<file path="src/rtl/ndma_burst_write_mgr.sv">
// rtl/ndma_burst_write_mgr.sv - OBI burst write manager for the NanoDMA datapath
module ndma_burst_write_mgr #(
    parameter int AW        = 32,
    parameter int DW        = 32,
    parameter int LEN_W     = 16,
    parameter int MAX_OUTST = 2
) (
    input  logic             clk_i,
    input  logic             rst_ni,
    input  logic             cmd_valid_i,
    output logic             cmd_ready_o,
    input  logic [AW-1:0]    cmd_addr_i,
    input  logic [LEN_W-1:0] cmd_len_i,
    input  logic             wdata_valid_i,
    output logic             wdata_ready_o,
    input  logic [DW-1:0]    wdata_i,
    output logic             obi_req_o,
    input  logic             obi_gnt_i,
    output logic [AW-1:0]    obi_addr_o,
    output logic             obi_we_o,
    output logic [DW/8-1:0]  obi_be_o,
    output logic [DW-1:0]    obi_wdata_o,
    input  logic             obi_rvalid_i,
    input  logic             obi_err_i,
    output logic             busy_o,
    output logic             done_o,
    output logic             err_o
);
    localparam int OW = $clog2(MAX_OUTST + 1);
    localparam logic [AW-1:0] STEP = AW'(DW / 8);
    localparam logic [OW-1:0] OUTST_MAX = OW'(MAX_OUTST);

    typedef enum logic [1:0] {IDLE, BURST, DRAIN, DONE} state_t;

    state_t           state;
    logic [AW-1:0]    cur_addr;
    logic [AW-1:0]    hold_addr;
    logic [DW-1:0]    hold_data;
    logic             hold_full;
    logic [LEN_W-1:0] beats_left;
    logic [LEN_W-1:0] resp_left;
    logic [OW-1:0]    outst_cnt;
    logic             err_q;

    logic             grant;
    logic             beat_acc;
    logic             rsp;
    logic             hold_full_nxt;
    logic [LEN_W-1:0] beats_left_nxt;
    logic [LEN_W-1:0] resp_left_nxt;

    // The holding register only changes on a grant, so a pending request stays stable.
    assign obi_req_o     = (state == BURST) && hold_full && (outst_cnt < OUTST_MAX);
    assign grant         = obi_req_o && obi_gnt_i;
    assign wdata_ready_o = (state == BURST) && (beats_left != '0) && (!hold_full || grant);
    assign beat_acc      = wdata_valid_i && wdata_ready_o;
    assign rsp           = obi_rvalid_i && (outst_cnt != '0);

    assign hold_full_nxt  = beat_acc || (hold_full && !grant);
    assign beats_left_nxt = beat_acc ? beats_left - LEN_W'(1) : beats_left;
    assign resp_left_nxt  = (rsp && (resp_left != '0)) ? resp_left - LEN_W'(1) : resp_left;

    assign obi_addr_o  = hold_addr;
    assign obi_wdata_o = hold_data;
    assign obi_we_o    = 1'b1;
    assign obi_be_o    = '1;
    assign cmd_ready_o = (state == IDLE);
    assign busy_o      = (state == BURST) || (state == DRAIN);
    assign done_o      = (state == DONE);
    assign err_o       = err_q;

    always_ff @(posedge clk_i) begin
        if (!rst_ni) begin
            state      <= IDLE;
            cur_addr   <= '0;
            hold_addr  <= '0;
            hold_data  <= '0;
            hold_full  <= 1'b0;
            beats_left <= '0;
            resp_left  <= '0;
            outst_cnt  <= '0;
            err_q      <= 1'b0;
        end else begin
            if (grant && !rsp) begin
                outst_cnt <= outst_cnt + OW'(1);
            end else if (rsp && !grant) begin
                outst_cnt <= outst_cnt - OW'(1);
            end
            resp_left <= resp_left_nxt;
            if (rsp && obi_err_i) begin
                err_q <= 1'b1;
            end

            if (beat_acc) begin
                hold_data  <= wdata_i;
                hold_addr  <= cur_addr;
                hold_full  <= 1'b1;
                cur_addr   <= cur_addr + STEP;
                beats_left <= beats_left_nxt;
            end else if (grant) begin
                hold_full <= 1'b0;
            end

            // Transitions look at next-cycle counters so done follows the last rvalid by one cycle.
            case (state)
                IDLE: begin
                    if (cmd_valid_i) begin
                        cur_addr   <= cmd_addr_i;
                        beats_left <= cmd_len_i;
                        resp_left  <= cmd_len_i;
                        err_q      <= 1'b0;
                        state      <= (cmd_len_i == '0) ? DONE : BURST;
                    end
                end
                BURST: begin
                    if ((beats_left_nxt == '0) && !hold_full_nxt) begin
                        state <= (resp_left_nxt == '0) ? DONE : DRAIN;
                    end
                end
                DRAIN: begin
                    if (resp_left_nxt == '0) begin
                        state <= DONE;
                    end
                end
                DONE: begin
                    state <= IDLE;
                end
                default: begin
                    state <= IDLE;
                end
            endcase
        end
    end
endmodule
</file>
<file path="config.mk">
export PLATFORM = asap7
export DESIGN_NAME = ndma_burst_write_mgr
export DESIGN_NICKNAME = d
export VERILOG_FILES = /design/src/rtl/ndma_burst_write_mgr.sv
export SDC_FILE = /design/constraint.sdc
export NUM_CORES = 1
export LEC_CHECK = 0
export ABC_AREA = 0
export BUFFER_PORTS_ARGS = -buffer_cell BUFx2_ASAP7_75t_R
export CAP_MARGIN = 20
export CELL_PAD_IN_SITES_DETAIL_PLACEMENT = 0
export CELL_PAD_IN_SITES_GLOBAL_PLACEMENT = 1
export CORE_MARGIN = 1
export CORE_UTILIZATION = 30
export CORNER = TC
export CTS_BUF_LIST = BUFx16f_ASAP7_75t_R
export DETAILED_ROUTE_END_ITERATION = 8
export HOLD_SLACK_MARGIN = 5.0
export PLACE_DENSITY = 0.68
export SLEW_MARGIN = 20
export SYNTH_ARGS = -nofsm -noshare
export SYNTH_HDL_FRONTEND = slang
export SYNTH_SLANG_ARGS = --single-unit
export TNS_END_PERCENT = 10
</file>
<file path="constraint.sdc">
# times in ps, capacitances in fF
create_clock -name clk_i -period 401 [get_ports clk_i]
set_clock_uncertainty 20 [all_clocks]
set_input_delay 20.05 -clock clk_i [delete_from_list [all_inputs] [get_ports clk_i]]
set_output_delay 20.05 -clock clk_i [all_outputs]
set_load 0.5 [all_outputs]
</file>
-- Yosys cells after proc, flatten, opt, wreduce, memory -nomap -nowiden
Cells that the tools add are included.
- eq/ne operators: 6
- add/subtract/negate cells: 5
- reductions and logical operators: 30
- $lt $le $gt $ge: 1
- muxes and demuxes: 23
- operators with widths (operator ; count):
    $mux 16 ; 7
    $mux 32 ; 3
    $logic_not 16->1 ; 3
    $add 32x3->32 const B ; 1
    $reduce_bool 16->1 ; 2
    $sub 16x1->16 const B ; 2
    $logic_and 1x1->1 ; 13
    $mux 2 ; 6
    $pmux 2 s4 ; 1
    $mux 1 ; 6
    $reduce_bool 2->1 ; 3
    $eq 2x2->1 const B ; 2
    $logic_not 1->1 ; 4
    $ne 2x1->1 const B ; 2
    $logic_or 1x1->1 ; 3
    $reduce_and 3->1 ; 1
    $add 2x1->2 const B ; 1
    $eq 2x1->1 const B ; 1
    $logic_not 2->1 ; 1
    $lt 2x2->1 const B ; 1
    $ne 2x2->1 const B ; 1
    $sub 2x1->2 const B ; 1
- logic and storage cells: 74
- output and inout port bits: 75
- register bits: 134

-- Depth between registers and ports, before layout
Gate-level depths: netlist (run 1).
- word-level depth: 12
- depth in mapped cells: 10
- gate-level depth less buffers: 7

-- Worst setup path after synthesis (run 1)
No wires, ideal clock.
- path type: reg2reg
- from: reg cur_addr[7]
- to: reg cur_addr[27]
- path buffers: 0
- stages on the path, launching flop included: 8
- period minus slack after synthesis: 394.8 ps
- setup slack: 6.2 ps
- library setup time: 20.1 ps
- data arrival time: 354.7 ps
- path through: DFFHQNx1 -> OR3x1 -> OR3x1 -> OR4x1 -> OR4x1 -> OR5x1 -> XOR2x2 -> OA211x2
- cells in the longest elaborated chain, start to end: 4
- ends and longest elaborated chain (what ; RTL line ; RTL):
    from (decl) ; 36 ; logic [AW-1:0] cur_addr;
    from (signal assigned) ; 98 ; cur_addr <= cur_addr + STEP;
    from (signal assigned) ; 108 ; cur_addr <= cmd_addr_i;
    $add 32x3->32 (*) ; 98 ;
    $mux 32 (*) ; 94 ; if (beat_acc) begin
    $mux 32 ; 107 ; if (cmd_valid_i) begin
    $mux 32 (*) ; 105 ; case (state)
Every way passes the cells marked *; elsewhere a longest branch is shown, timed or not.
A chain may end at the register's enable or synchronous reset.

-- Final worst setup path (run 1)
- from: reg beats_left[2]
- to: reg hold_addr[17] (netlist: obi_addr_o[17])
- cells in the longest elaborated chain, start to end: 4
- ends and longest elaborated chain (what ; RTL line ; RTL):
    from (decl) ; 40 ; logic [LEN_W-1:0] beats_left;
    from (signal assigned) ; 99 ; beats_left <= beats_left_nxt;
    from (signal assigned) ; 109 ; beats_left <= cmd_len_i;
    $reduce_bool 16->1 ; 55 ; assign wdata_ready_o = (state == BURST) && (beats_left != '0) && (!hold_full || grant);
    $logic_and 1x1->1 (2 in series) ; 55 ;
    $logic_and 1x1->1 ; 56 ; assign beat_acc = wdata_valid_i && wdata_ready_o;
    to (signal assigned) ; 96 ; hold_addr <= cur_addr;
    to (decl) ; 37 ; logic [AW-1:0] hold_addr;
No other way between the ends.

==> summary.txt, run 1 <==
Routing
  – Vias/cell: 6.430
  – Final ANT Viol Nets: 0
  – Total wire length: 2399 um
  – DR iter-0 viols: approximately 140
  – Via count: 7774
  – WL/cell: 1.984 um
  – DR pass1 iterations: 5
  – Post-route DRC: 0

CTS
  – Clock-pin slew on the worst setup and hold paths: 13 ps
  – CTS tree: done
  – Clock Tree Buf Depth: 2
  – Post-CTS Resized: 0
  – CTS buffer count: 17
  – Clock latency on the worst-skew pair: 62 ps
  – CTS Sinks: 134
  – H-tree depth: 4
  – CTS root buf: BUFx16f

Hold path
  – Min-delay worst type: in -> reg
  – Cell depth of the worst hold path: 4
  – Min-Delay Endpoint: cur_addr[0]$_SDFFE_PN0P_
  – Hold Startpoint: cmd_addr_i[0]

Critical path
  – R2R Path End: obi_addr_o[17]$_SDFFE_PN0P_
  – Reg2Reg Depth: 6
  – Reg-to-reg startpoint: beats_left[2]$_SDFF_PN0_
  – Data arrival time of the worst path: 411 ps
  – Worst setup EP type: flip-flop
  – Crit Path Category: reg -> reg
  – Max Fanout on Critical Path: 75
  – Critical Path RT: 427 ps
  – Flop2flop setup slack: approximately 16 ps
  – Startpoint Class: flip-flop

Timing
  – Fin crit period: 385.2 ps
  – Final WS setup: 15.81 ps
  – Setup tns final: 0 ps
  – Fin crit share: 0.9606
  – Tightest Pin Transition: 141.4 ps
  – RSZ-0062 raised after global routing: no
  – Max-slew headroom: 0.5583
  – Final setup fails: 0
  – Max Freq: ~2600 MHz
  – Slew Limit Fails: 0
  – Hold violation total from the final report: 0

Cells and area
  – Commonest cells after routing, fill and taps aside: BUFx2, DFFHQNx1, INVx1
  – Final Cell Area: 130.1 um2
  – FILL cells: 1610
  – Diode count: 0
  – Post-Layout Cell Count: 1209
  – Commonest non-fill, non-tap cell in the layout: BUFx2
  – P&R area growth vs syn: 32.13%
  – Share of cells above drive strength 1: 0.5534
  – Nets: 1151

Logic synthesis
  – Synth Area per Inst: 0.1277 um2
  – Syn Inst Count: 771
  – Sequential-to-total area share from yosys stat: 0.3969
  – Cell variety after synth: 29
  – Synth warn: 1
  – Synthesized flop and latch total: between 100 and 150
  – Synthesized area: 98.46 um2

Power and ir drop
  – Clk pwr share: 0.346
  – Sequential share of power: 0.358
  – Worst IR drop on VDD: 4.662 mV
  – PwrDens: 11700 nW/um2
  – Internal power: approximately 1.1 mW
  – Leakage: between 100 and 150 nW
  – Switching power: 436.2 uW
  – Logic pwr share: 0.296
  – Sw Ratio: 0.2866

Placed design
  – PortBufs: 156
  – GPL Wtd Cong: roughly 0.54
  – Final HPWL DP: 1735 um
  – Inst Count DP: about 1000
  – Worst slack, placed: 24.42 ps
  – Placed inst area: 113.7 um2

Floorplan
  – Rows: between 60 and 70
  – # IOs: roughly 160
  – Core area: 322.4 um2
  – Die area: between 400 and 500 um2
  – Initial Utilization: 0.3054
  – Die extent in x: 20.12 um
  – Chip Height: 20.12 um

Global route
  – Vias in the first global route: 7348
  – Grt ovf: 0
  – Overall routing resource usage: 0.07277
  – Pin count of the biggest net entering global routing: between 70 and 80
  – First-pass GRT wire length: about 3700 um

Status
  – Status: completed

Run
  – Max-cap viol count: 0
-- what timing repair did --
item,in CTS,in global routing
endpoints found under the hold margin,99,0
hold buffers,129,0
setup buffers,0,0
-- layer usage --
| metal | part of all wire | global-route usage | vias to the layer above | wire length [um] |
|---|---|---|---|---|
| M5 | 0.047 | 0.02460 | 0 | 113 |
| M2 | 0.42 | 0.1676 | 4090 | 1013 |
| M3 | 0.46 | 0.1398 | 363 | 1110 |
| M1 | - | - | 3206 | - |
| M4 | 0.067 | 0.02368 | 115 | 161 |
| M7 | 0 | 0 | - | 0 |
| M6 | 0 | 0 | 0 | 0 |
-- synth_stat cells, drive strengths merged --
master / number / area (um2)
AND2: 53 / 4.636
AND3: 34 / 2.974
AND4: 14 / 1.429
AND5: 8 / 0.9331
AO21: 33 / 2.887
AO211: 1 / 0.2333
AO22: 1 / 0.1312
AO221: 3 / 0.4374
AO32: 3 / 0.3499
AOI21: 11 / 1.283
AOI211: 1 / 0.1750
AOI221: 1 / 0.2041
BUF: 52 / 3.791
DFFHQN: 134 / 39.07
INV: 83 / 3.630
NAND2: 67 / 5.861
NOR2: 25 / 2.187
NOR3: 2 / 0.3208
OA21: 36 / 3.674
OA211: 70 / 8.165
OA31: 2 / 0.4374
OAI21: 5 / 0.5832
OR2: 42 / 3.674
OR3: 16 / 1.400
OR4: 22 / 2.245
OR5: 11 / 1.283
TIEHI: 1 / 0.04374
XNOR2: 29 / 4.651
XOR2: 11 / 1.764
-- stage by stage --
step | power [mW] | util | hold WS, ps
2_1_floorplan | 0.8829 | - | 8.248
3_3_place_gp | 0.9861 | 0.3526 | 29.26
3_5_place_dp | 0.9864 | 0.3526 | 28.75
4_1_cts | 1.532 | 0.4036 | 5.070
5_1_grt | 1.571 | 0.4036 | 7.186
6_report | 1.522 | 0.4036 | 8.133
-- sequential cells by signal, indices dropped and copies added, names as in the netlist --
| register | cells |
|---|---|
| hold_full | 1 |
| obi_addr_o | 32 |
| outst_cnt | 2 |
| err_o | 1 |
| obi_wdata_o | 32 |
| cur_addr | 32 |
| resp_left | 16 |
| state | 2 |
| beats_left | 16 |
-- area by class of cell --
type	count	area, um2	share of cell area
Multi-Input combinational cell	501	51.92	0.3991
Sequential cell	134	39.07	0.3003
Timing Repair Buffer	322	24.36	0.1873
Clock buffer	19	6.094	0.04685
Tap cell	132	3.849	0.02959
Inverter	83	3.630	0.02791
Clock inverter	13	0.9477	0.007285
Tie cell	5	0.2187	0.001681
-- worst max-delay path, cell delays in order, from the launching register on --
cell and delay, ps:
DFFHQNx1 59, AND4x1 37, AND4x1 54, AOI21x1 58
BUFx10 58, NAND2x1 25, OA211x2 30
-- cells by family (layout without fill, tap and decap cells) --
kind of cell,count (synthesis),count (layout),synth area share
xor gates and xnor gates,40,40,0.06516
DFF,134,134,0.3969
AOI/OAI and AO/OA,167,167,0.1885
and+or+nand+nor,294,294,0.2737
buffers and inverters,135,437,0.07537
other,1,5,0.0004442
-- power by group through the flow --
stage	Combinational (mW)	Clock [mW]	Sequential, mW
global placement	0.431	0	0.555
CTS	0.455	0.533	0.545
detailed placement	0.431	0	0.555
finish	0.451	0.526	0.545
global route	0.477	0.546	0.548
floorplan	0.326	0	0.557
-- worst max-delay path by stage --
stage	slack, ps	startpoint	depth (start not counted)	endpoint
floorplan	6	cur_addr[7]$_SDFF_PN0_	7	cur_addr[27]$_SDFF_PN0_
global placement	27	cur_addr[16]$_SDFF_PN0_	7	cur_addr[27]$_SDFF_PN0_
detailed placement	24	cur_addr[16]$_SDFF_PN0_	7	cur_addr[27]$_SDFF_PN0_
CTS	21	cur_addr[16]$_SDFF_PN0_	7	cur_addr[27]$_SDFF_PN0_
global route	9	beats_left[2]$_SDFF_PN0_	6	obi_addr_o[18]$_SDFFE_PN0P_
finish	16	beats_left[2]$_SDFF_PN0_	6	obi_addr_o[17]$_SDFFE_PN0P_
Note: power is estimated with default switching activity, not from simulation.
==> run 2: changes to the inputs <==
- PLACE_DENSITY: 0.68 -> 0.6
==> summary.txt, run 2 (synthesized netlist as in run 1, its figures left out) <==
Status
  – Status: completed

Timing
  – Fin crit period: 377.2 ps
  – Max Freq: around 2700 MHz
  – Max-slew headroom: 0.5356
  – Final WS setup: 23.83 ps
  – Final hold slack: 9.535 ps
  – Hold violation total from the final report: 0
  – Tightest Pin Transition: 148.6 ps
  – Slew Limit Fails: 0
  – Final setup fails: 0
  – RSZ-0062 raised after global routing: no
  – Fin crit share: 0.9406
  – Setup tns final: 0 ps

Power and ir drop
  – Tot Pwr: 1.533 mW
  – Leakage: 129.8 nW
  – PwrDens: 11620 nW/um2
  – Worst IR drop on VDD: approximately 4.9 mV

Critical path
  – Highest cell delay on the worst timing path: 64 ps
  – Worst path cell trace: AND4x1, AND4x1, AOI21x1, BUFx3, AND3x1, AND2x2, XNOR2x2, AO22x1, BUFx2
  – Max Fanout on Critical Path: 10
  – Worst setup EP type: flip-flop
  – Critical Path Stages: 9
  – Bufs and invs on worst path: 2
  – CP most frequent cell: AND4x1
  – Startpoint Class: flip-flop
  – Reg2Reg Depth: 9
  – Critical Path RT: 426 ps
  – Data arrival time of the worst path: about 400 ps
  – Crit Path Category: reg -> reg
  – CP top delay family: simple AND/OR/NAND/NOR gates
  – CP max stage cell: DFFHQNx1

CTS
  – Clock latency on the worst-skew pair: 62 ps
  – CTS Sinks: about 130
  – H-tree depth: 4
  – CTS root buf: BUFx16f
  – Clock-pin slew on the worst setup and hold paths: 12 ps
  – CTS buffer count: 17
  – CTS tree: done
  – Clock Tree Buf Depth: 2

Routing
  – WL/cell: 1.989 um
  – M2 WL: around 1100 um
  – DR iter-0 viols: 142
  – Via count: 7934
  – M3 WL: between 1000 and 1500 um
  – WL M4: about 130 um
  – Final ANT Viol Nets: 0
  – Vias/cell: 6.435
  – Top routing layer used: M5
  – Total wire length: between 2000 and 2500 um
  – Post-route DRC: 0
  – DR pass1 iterations: 4

Global route
  – Pin count of the biggest net entering global routing: 96
  – Overall routing resource usage: 0.07385
  – Grt ovf: 0
  – First-pass GRT wire length: 3788 um
  – Vias in the first global route: 7387

Cells and area
  – Fin util: 0.4095
  – Diode count: 0
  – Share of cells above drive strength 1: 0.5649
  – Nets: 1175
  – Post-Layout Cell Count: approximately 1200
  – Commonest cells after routing, fill and taps aside: BUFx2, DFFHQNx1, INVx1
  – P&R area growth vs syn: 34.06%
  – Commonest non-fill, non-tap cell in the layout: BUFx2
  – Final Cell Area: 132.0 um2

Floorplan
  – Chip Height: 20.12 um
  – Die extent in x: ~20 um
  – Rows: 66
  – Die area: 404.7 um2
  – Core area: 322.4 um2
  – Initial Utilization: 0.3054
  – # IOs: 162

Hold path
  – Min-delay worst type: in -> reg
  – Cell depth of the worst hold path: 5

Placed design
  – PortBufs: 156
  – Placed inst area: between 100 and 150 um2
  – Worst slack, placed: -1.211 ps
  – Final HPWL DP: approximately 1700 um
  – GPL Wtd Cong: 0.5369
  – Inst Count DP: about 1000

Run
  – Max-cap viol count: 0
run 2: tightest hold or removal path, cell delays in order:
cell and delay, ps:
BUFx2 15, BUFx2 18, BUFx2 18, NAND2x1 16, AOI21x1 12
run 2: repair_timing:
action / 4_1_cts / 5_1_grt
setup endpoints to repair: 0 / 41
hold endpoints to repair: 100 / 0
hold buffers: 147 / 0
setup buffers: 0 / 6
resized for setup: 0 / 1
run 2: cell type report:
| type | instances | area, um2 |
|---|---|---|
| Fill cell | 1679 | 190.4 |
| Multi-Input combinational cell | 501 | 51.98 |
| Sequential cell | 134 | 39.07 |
| Timing Repair Buffer | 346 | 26.20 |
| Clock buffer | 19 | 6.094 |
| Tap cell | 132 | 3.849 |
| Inverter | 83 | 3.630 |
| Clock inverter | 13 | 0.9477 |
| Tie cell | 5 | 0.2187 |
run 2: worst paths after layout:
check / from / to / slack, ps
min reg2reg: outst_cnt[0]$_SDFFE_PN0P_ / outst_cnt[1]$_SDFFE_PN0P_ / 48
max: beats_left[7]$_SDFF_PN0_ / beats_left[9]$_SDFF_PN0_ / 24
max reg2reg: beats_left[7]$_SDFF_PN0_ / beats_left[9]$_SDFF_PN0_ / 24
min: cmd_len_i[0] / beats_left[0]$_SDFF_PN0_ / 10
run 2: routing by layer:
metal,global-route usage,vias to the layer above
M6,0,0
M1,-,3254
M5,0.03010,0
M7,0,-
M2,0.1742,4260
M3,0.1381,320
M4,0.01937,100
run 2: where the power goes:
group          total, mW  internal, mW  switching (mW)  leakage, nW
clock network      0.529         0.334           0.194         10.7
registers          0.544         0.507          0.0376         29.9
logic              0.460         0.251           0.210         89.2
total               1.53          1.09           0.442          130
==> run 3: changes to the inputs <==
- PLACE_DENSITY: 0.6 -> 0.58
- clock period: 401 -> 430 ps (I/O delays scaled with it)
==> summary.txt, run 3 (synthesized netlist as in run 1, its figures left out) <==
Routing
  – DR pass1 iterations: 4
  – WL/cell: 2.070 um
  – DR iter-0 viols: 153
  – Final ANT Viol Nets: 0
  – Via count: 7849
  – Vias/cell: roughly 6.5
  – Total wire length: 2488 um
  – Post-route DRC: 0

Power and ir drop
  – Clk pwr share: 0.366
  – Logic pwr share: 0.281
  – Sw Ratio: 0.3010
  – Sequential share of power: 0.353
  – Worst IR drop on VDD: 4.338 mV
  – PwrDens: around 11000 nW/um2
  – Leakage: 126.1 nW
  – Switching power: 437.9 uW
  – Internal power: 1.017 mW

CTS
  – Clock-pin slew on the worst setup and hold paths: 13 ps
  – H-tree depth: 4
  – CTS root buf: BUFx16f
  – CTS Sinks: 134
  – Clock Tree Buf Depth: 2
  – Buffer count from post-CTS setup fixing: 0
  – Clock latency on the worst-skew pair: 65 ps
  – Post-CTS Hold Fix Bufs: ~130
  – CTS tree: done
  – CTS buffer count: 17
  – Post-CTS Resized: 0

Timing
  – RSZ-0062 raised after global routing: no
  – Final setup fails: 0
  – Final WS setup: around 45 ps
  – Slew Limit Fails: 0
  – Fin crit period: 385.4 ps
  – Tightest Pin Transition: 147.2 ps
  – Max-slew headroom: 0.5399
  – Max Freq: 2595 MHz
  – Setup tns final: 0 ps
  – Hold violation total from the final report: 0
  – Fin crit share: 0.8963
  – Final hold slack: 6.706 ps

Critical path
  – Crit path from: cur_addr[8]$_SDFF_PN0_
  – Startpoint Class: flip-flop
  – Data arrival time of the worst path: 413 ps
  – Critical Path RT: 458 ps
  – Worst setup EP type: flip-flop
  – Highest cell delay on the worst timing path: 63 ps
  – Reg-to-reg startpoint: cur_addr[8]$_SDFF_PN0_
  – Max Fanout on Critical Path: 5
  – Bufs and invs on worst path: 0
  – Crit Path Category: reg -> reg
  – CP top delay family: simple AND/OR/NAND/NOR gates
  – Worst path cell trace: OR3x1, OR3x1, OR4x1, OR4x1, OR5x1, XOR2x2, OA211x2
  – CP max stage cell: DFFHQNx1

Global route
  – Grt ovf: 0
  – Pin count of the biggest net entering global routing: 96
  – Vias in the first global route: slightly above 7000
  – First-pass GRT wire length: 3785 um
  – Overall routing resource usage: 0.07407

Floorplan
  – Initial Utilization: 0.3054
  – Chip Height: 20.12 um
  – # IOs: approximately 160
  – Die area: 404.7 um2
  – Die extent in x: 20.12 um
  – Core area: approximately 320 um2
  – Rows: 66

Cells and area
  – Diode count: 0
  – Share of cells above drive strength 1: 0.5523
  – Commonest non-fill, non-tap cell in the layout: BUFx2
  – P&R area growth vs syn: 33.10%
  – Nets: 1144
  – Commonest cells after routing, fill and taps aside: BUFx2, DFFHQNx1, INVx1
  – FILL cells: approximately 1600

Hold path
  – Min-delay worst type: in -> reg
  – Hold Startpoint: wdata_i[4]

Placed design
  – Worst slack, placed: slightly below 40 ps
  – PortBufs: between 150 and 200
  – Final HPWL DP: 1731 um
  – GPL Wtd Cong: 0.5413

Run
  – Max-cap viol count: 0

Status
  – Status: completed
==> run 3: path summary, 6_finish.rpt <==
kind	to	slack, ps	cells past startpoint
worst max register to register	cur_addr[27]$_SDFF_PN0_	45	7
worst min-delay path	obi_wdata_o[4]$_SDFFE_PN0P_	7	4
worst min register to register	outst_cnt[1]$_SDFFE_PN0P_	47	1
worst max-delay path	cur_addr[27]$_SDFF_PN0_	45	7
==> run 3: area by class of cell <==
| cell class | count | area (um2) | share of cell area |
|---|---|---|---|
| clock buffer | 19 | 6.094 | 0.04651 |
| clock inverter | 13 | 2.712 | 0.02069 |
| inverter | 83 | 3.630 | 0.02770 |
| multi-input combinational | 501 | 51.92 | 0.3962 |
| sequential | 134 | 39.07 | 0.2982 |
| tap | 132 | 3.849 | 0.02937 |
| tie | 5 | 0.2187 | 0.001669 |
| timing repair buffer | 315 | 23.55 | 0.1797 |
==> run 3: power groups by stage <==
stage	Clock [mW]	Combinational, mW	Sequential, mW
finish	0.533	0.408	0.513
global route	0.550	0.432	0.517
CTS	0.539	0.410	0.514
detailed placement	0	0.388	0.524
global placement	0	0.389	0.524
floorplan	0	0.304	0.519
==> run 3: through the flow <==
step           utilization  total power, mW  cells  cell area, um2
2_1_floorplan            -           0.8233    775           98.63
3_3_place_gp        0.3478           0.9133   1031           112.1
3_5_place_dp        0.3478           0.9118   1031           112.1
4_1_cts             0.4038            1.462   1190           130.2
5_1_grt             0.4065            1.499   1202           131.0
6_report            0.4065            1.455   1202           131.0
==> run 3: tightest hold or removal path, delay by kind of cell <==
family,cells,cell delay (ps)
buffers and inverters,2,29
and+or+nand+nor,1,17
AOI/OAI and AO/OA,1,21
==> run 3: routing by layer <==
layer | global-route usage | up-vias | routed length (um) | part of all wire
M7 | 0 | - | 0 | 0
M6 | 0 | 0 | 0 | 0
M5 | 0.02480 | 0 | 100 | 0.040
M4 | 0.01898 | 101 | 135 | 0.054
M3 | 0.1428 | 352 | 1169 | 0.47
M2 | 0.1751 | 4204 | 1082 | 0.43
M1 | - | 3192 | - | -
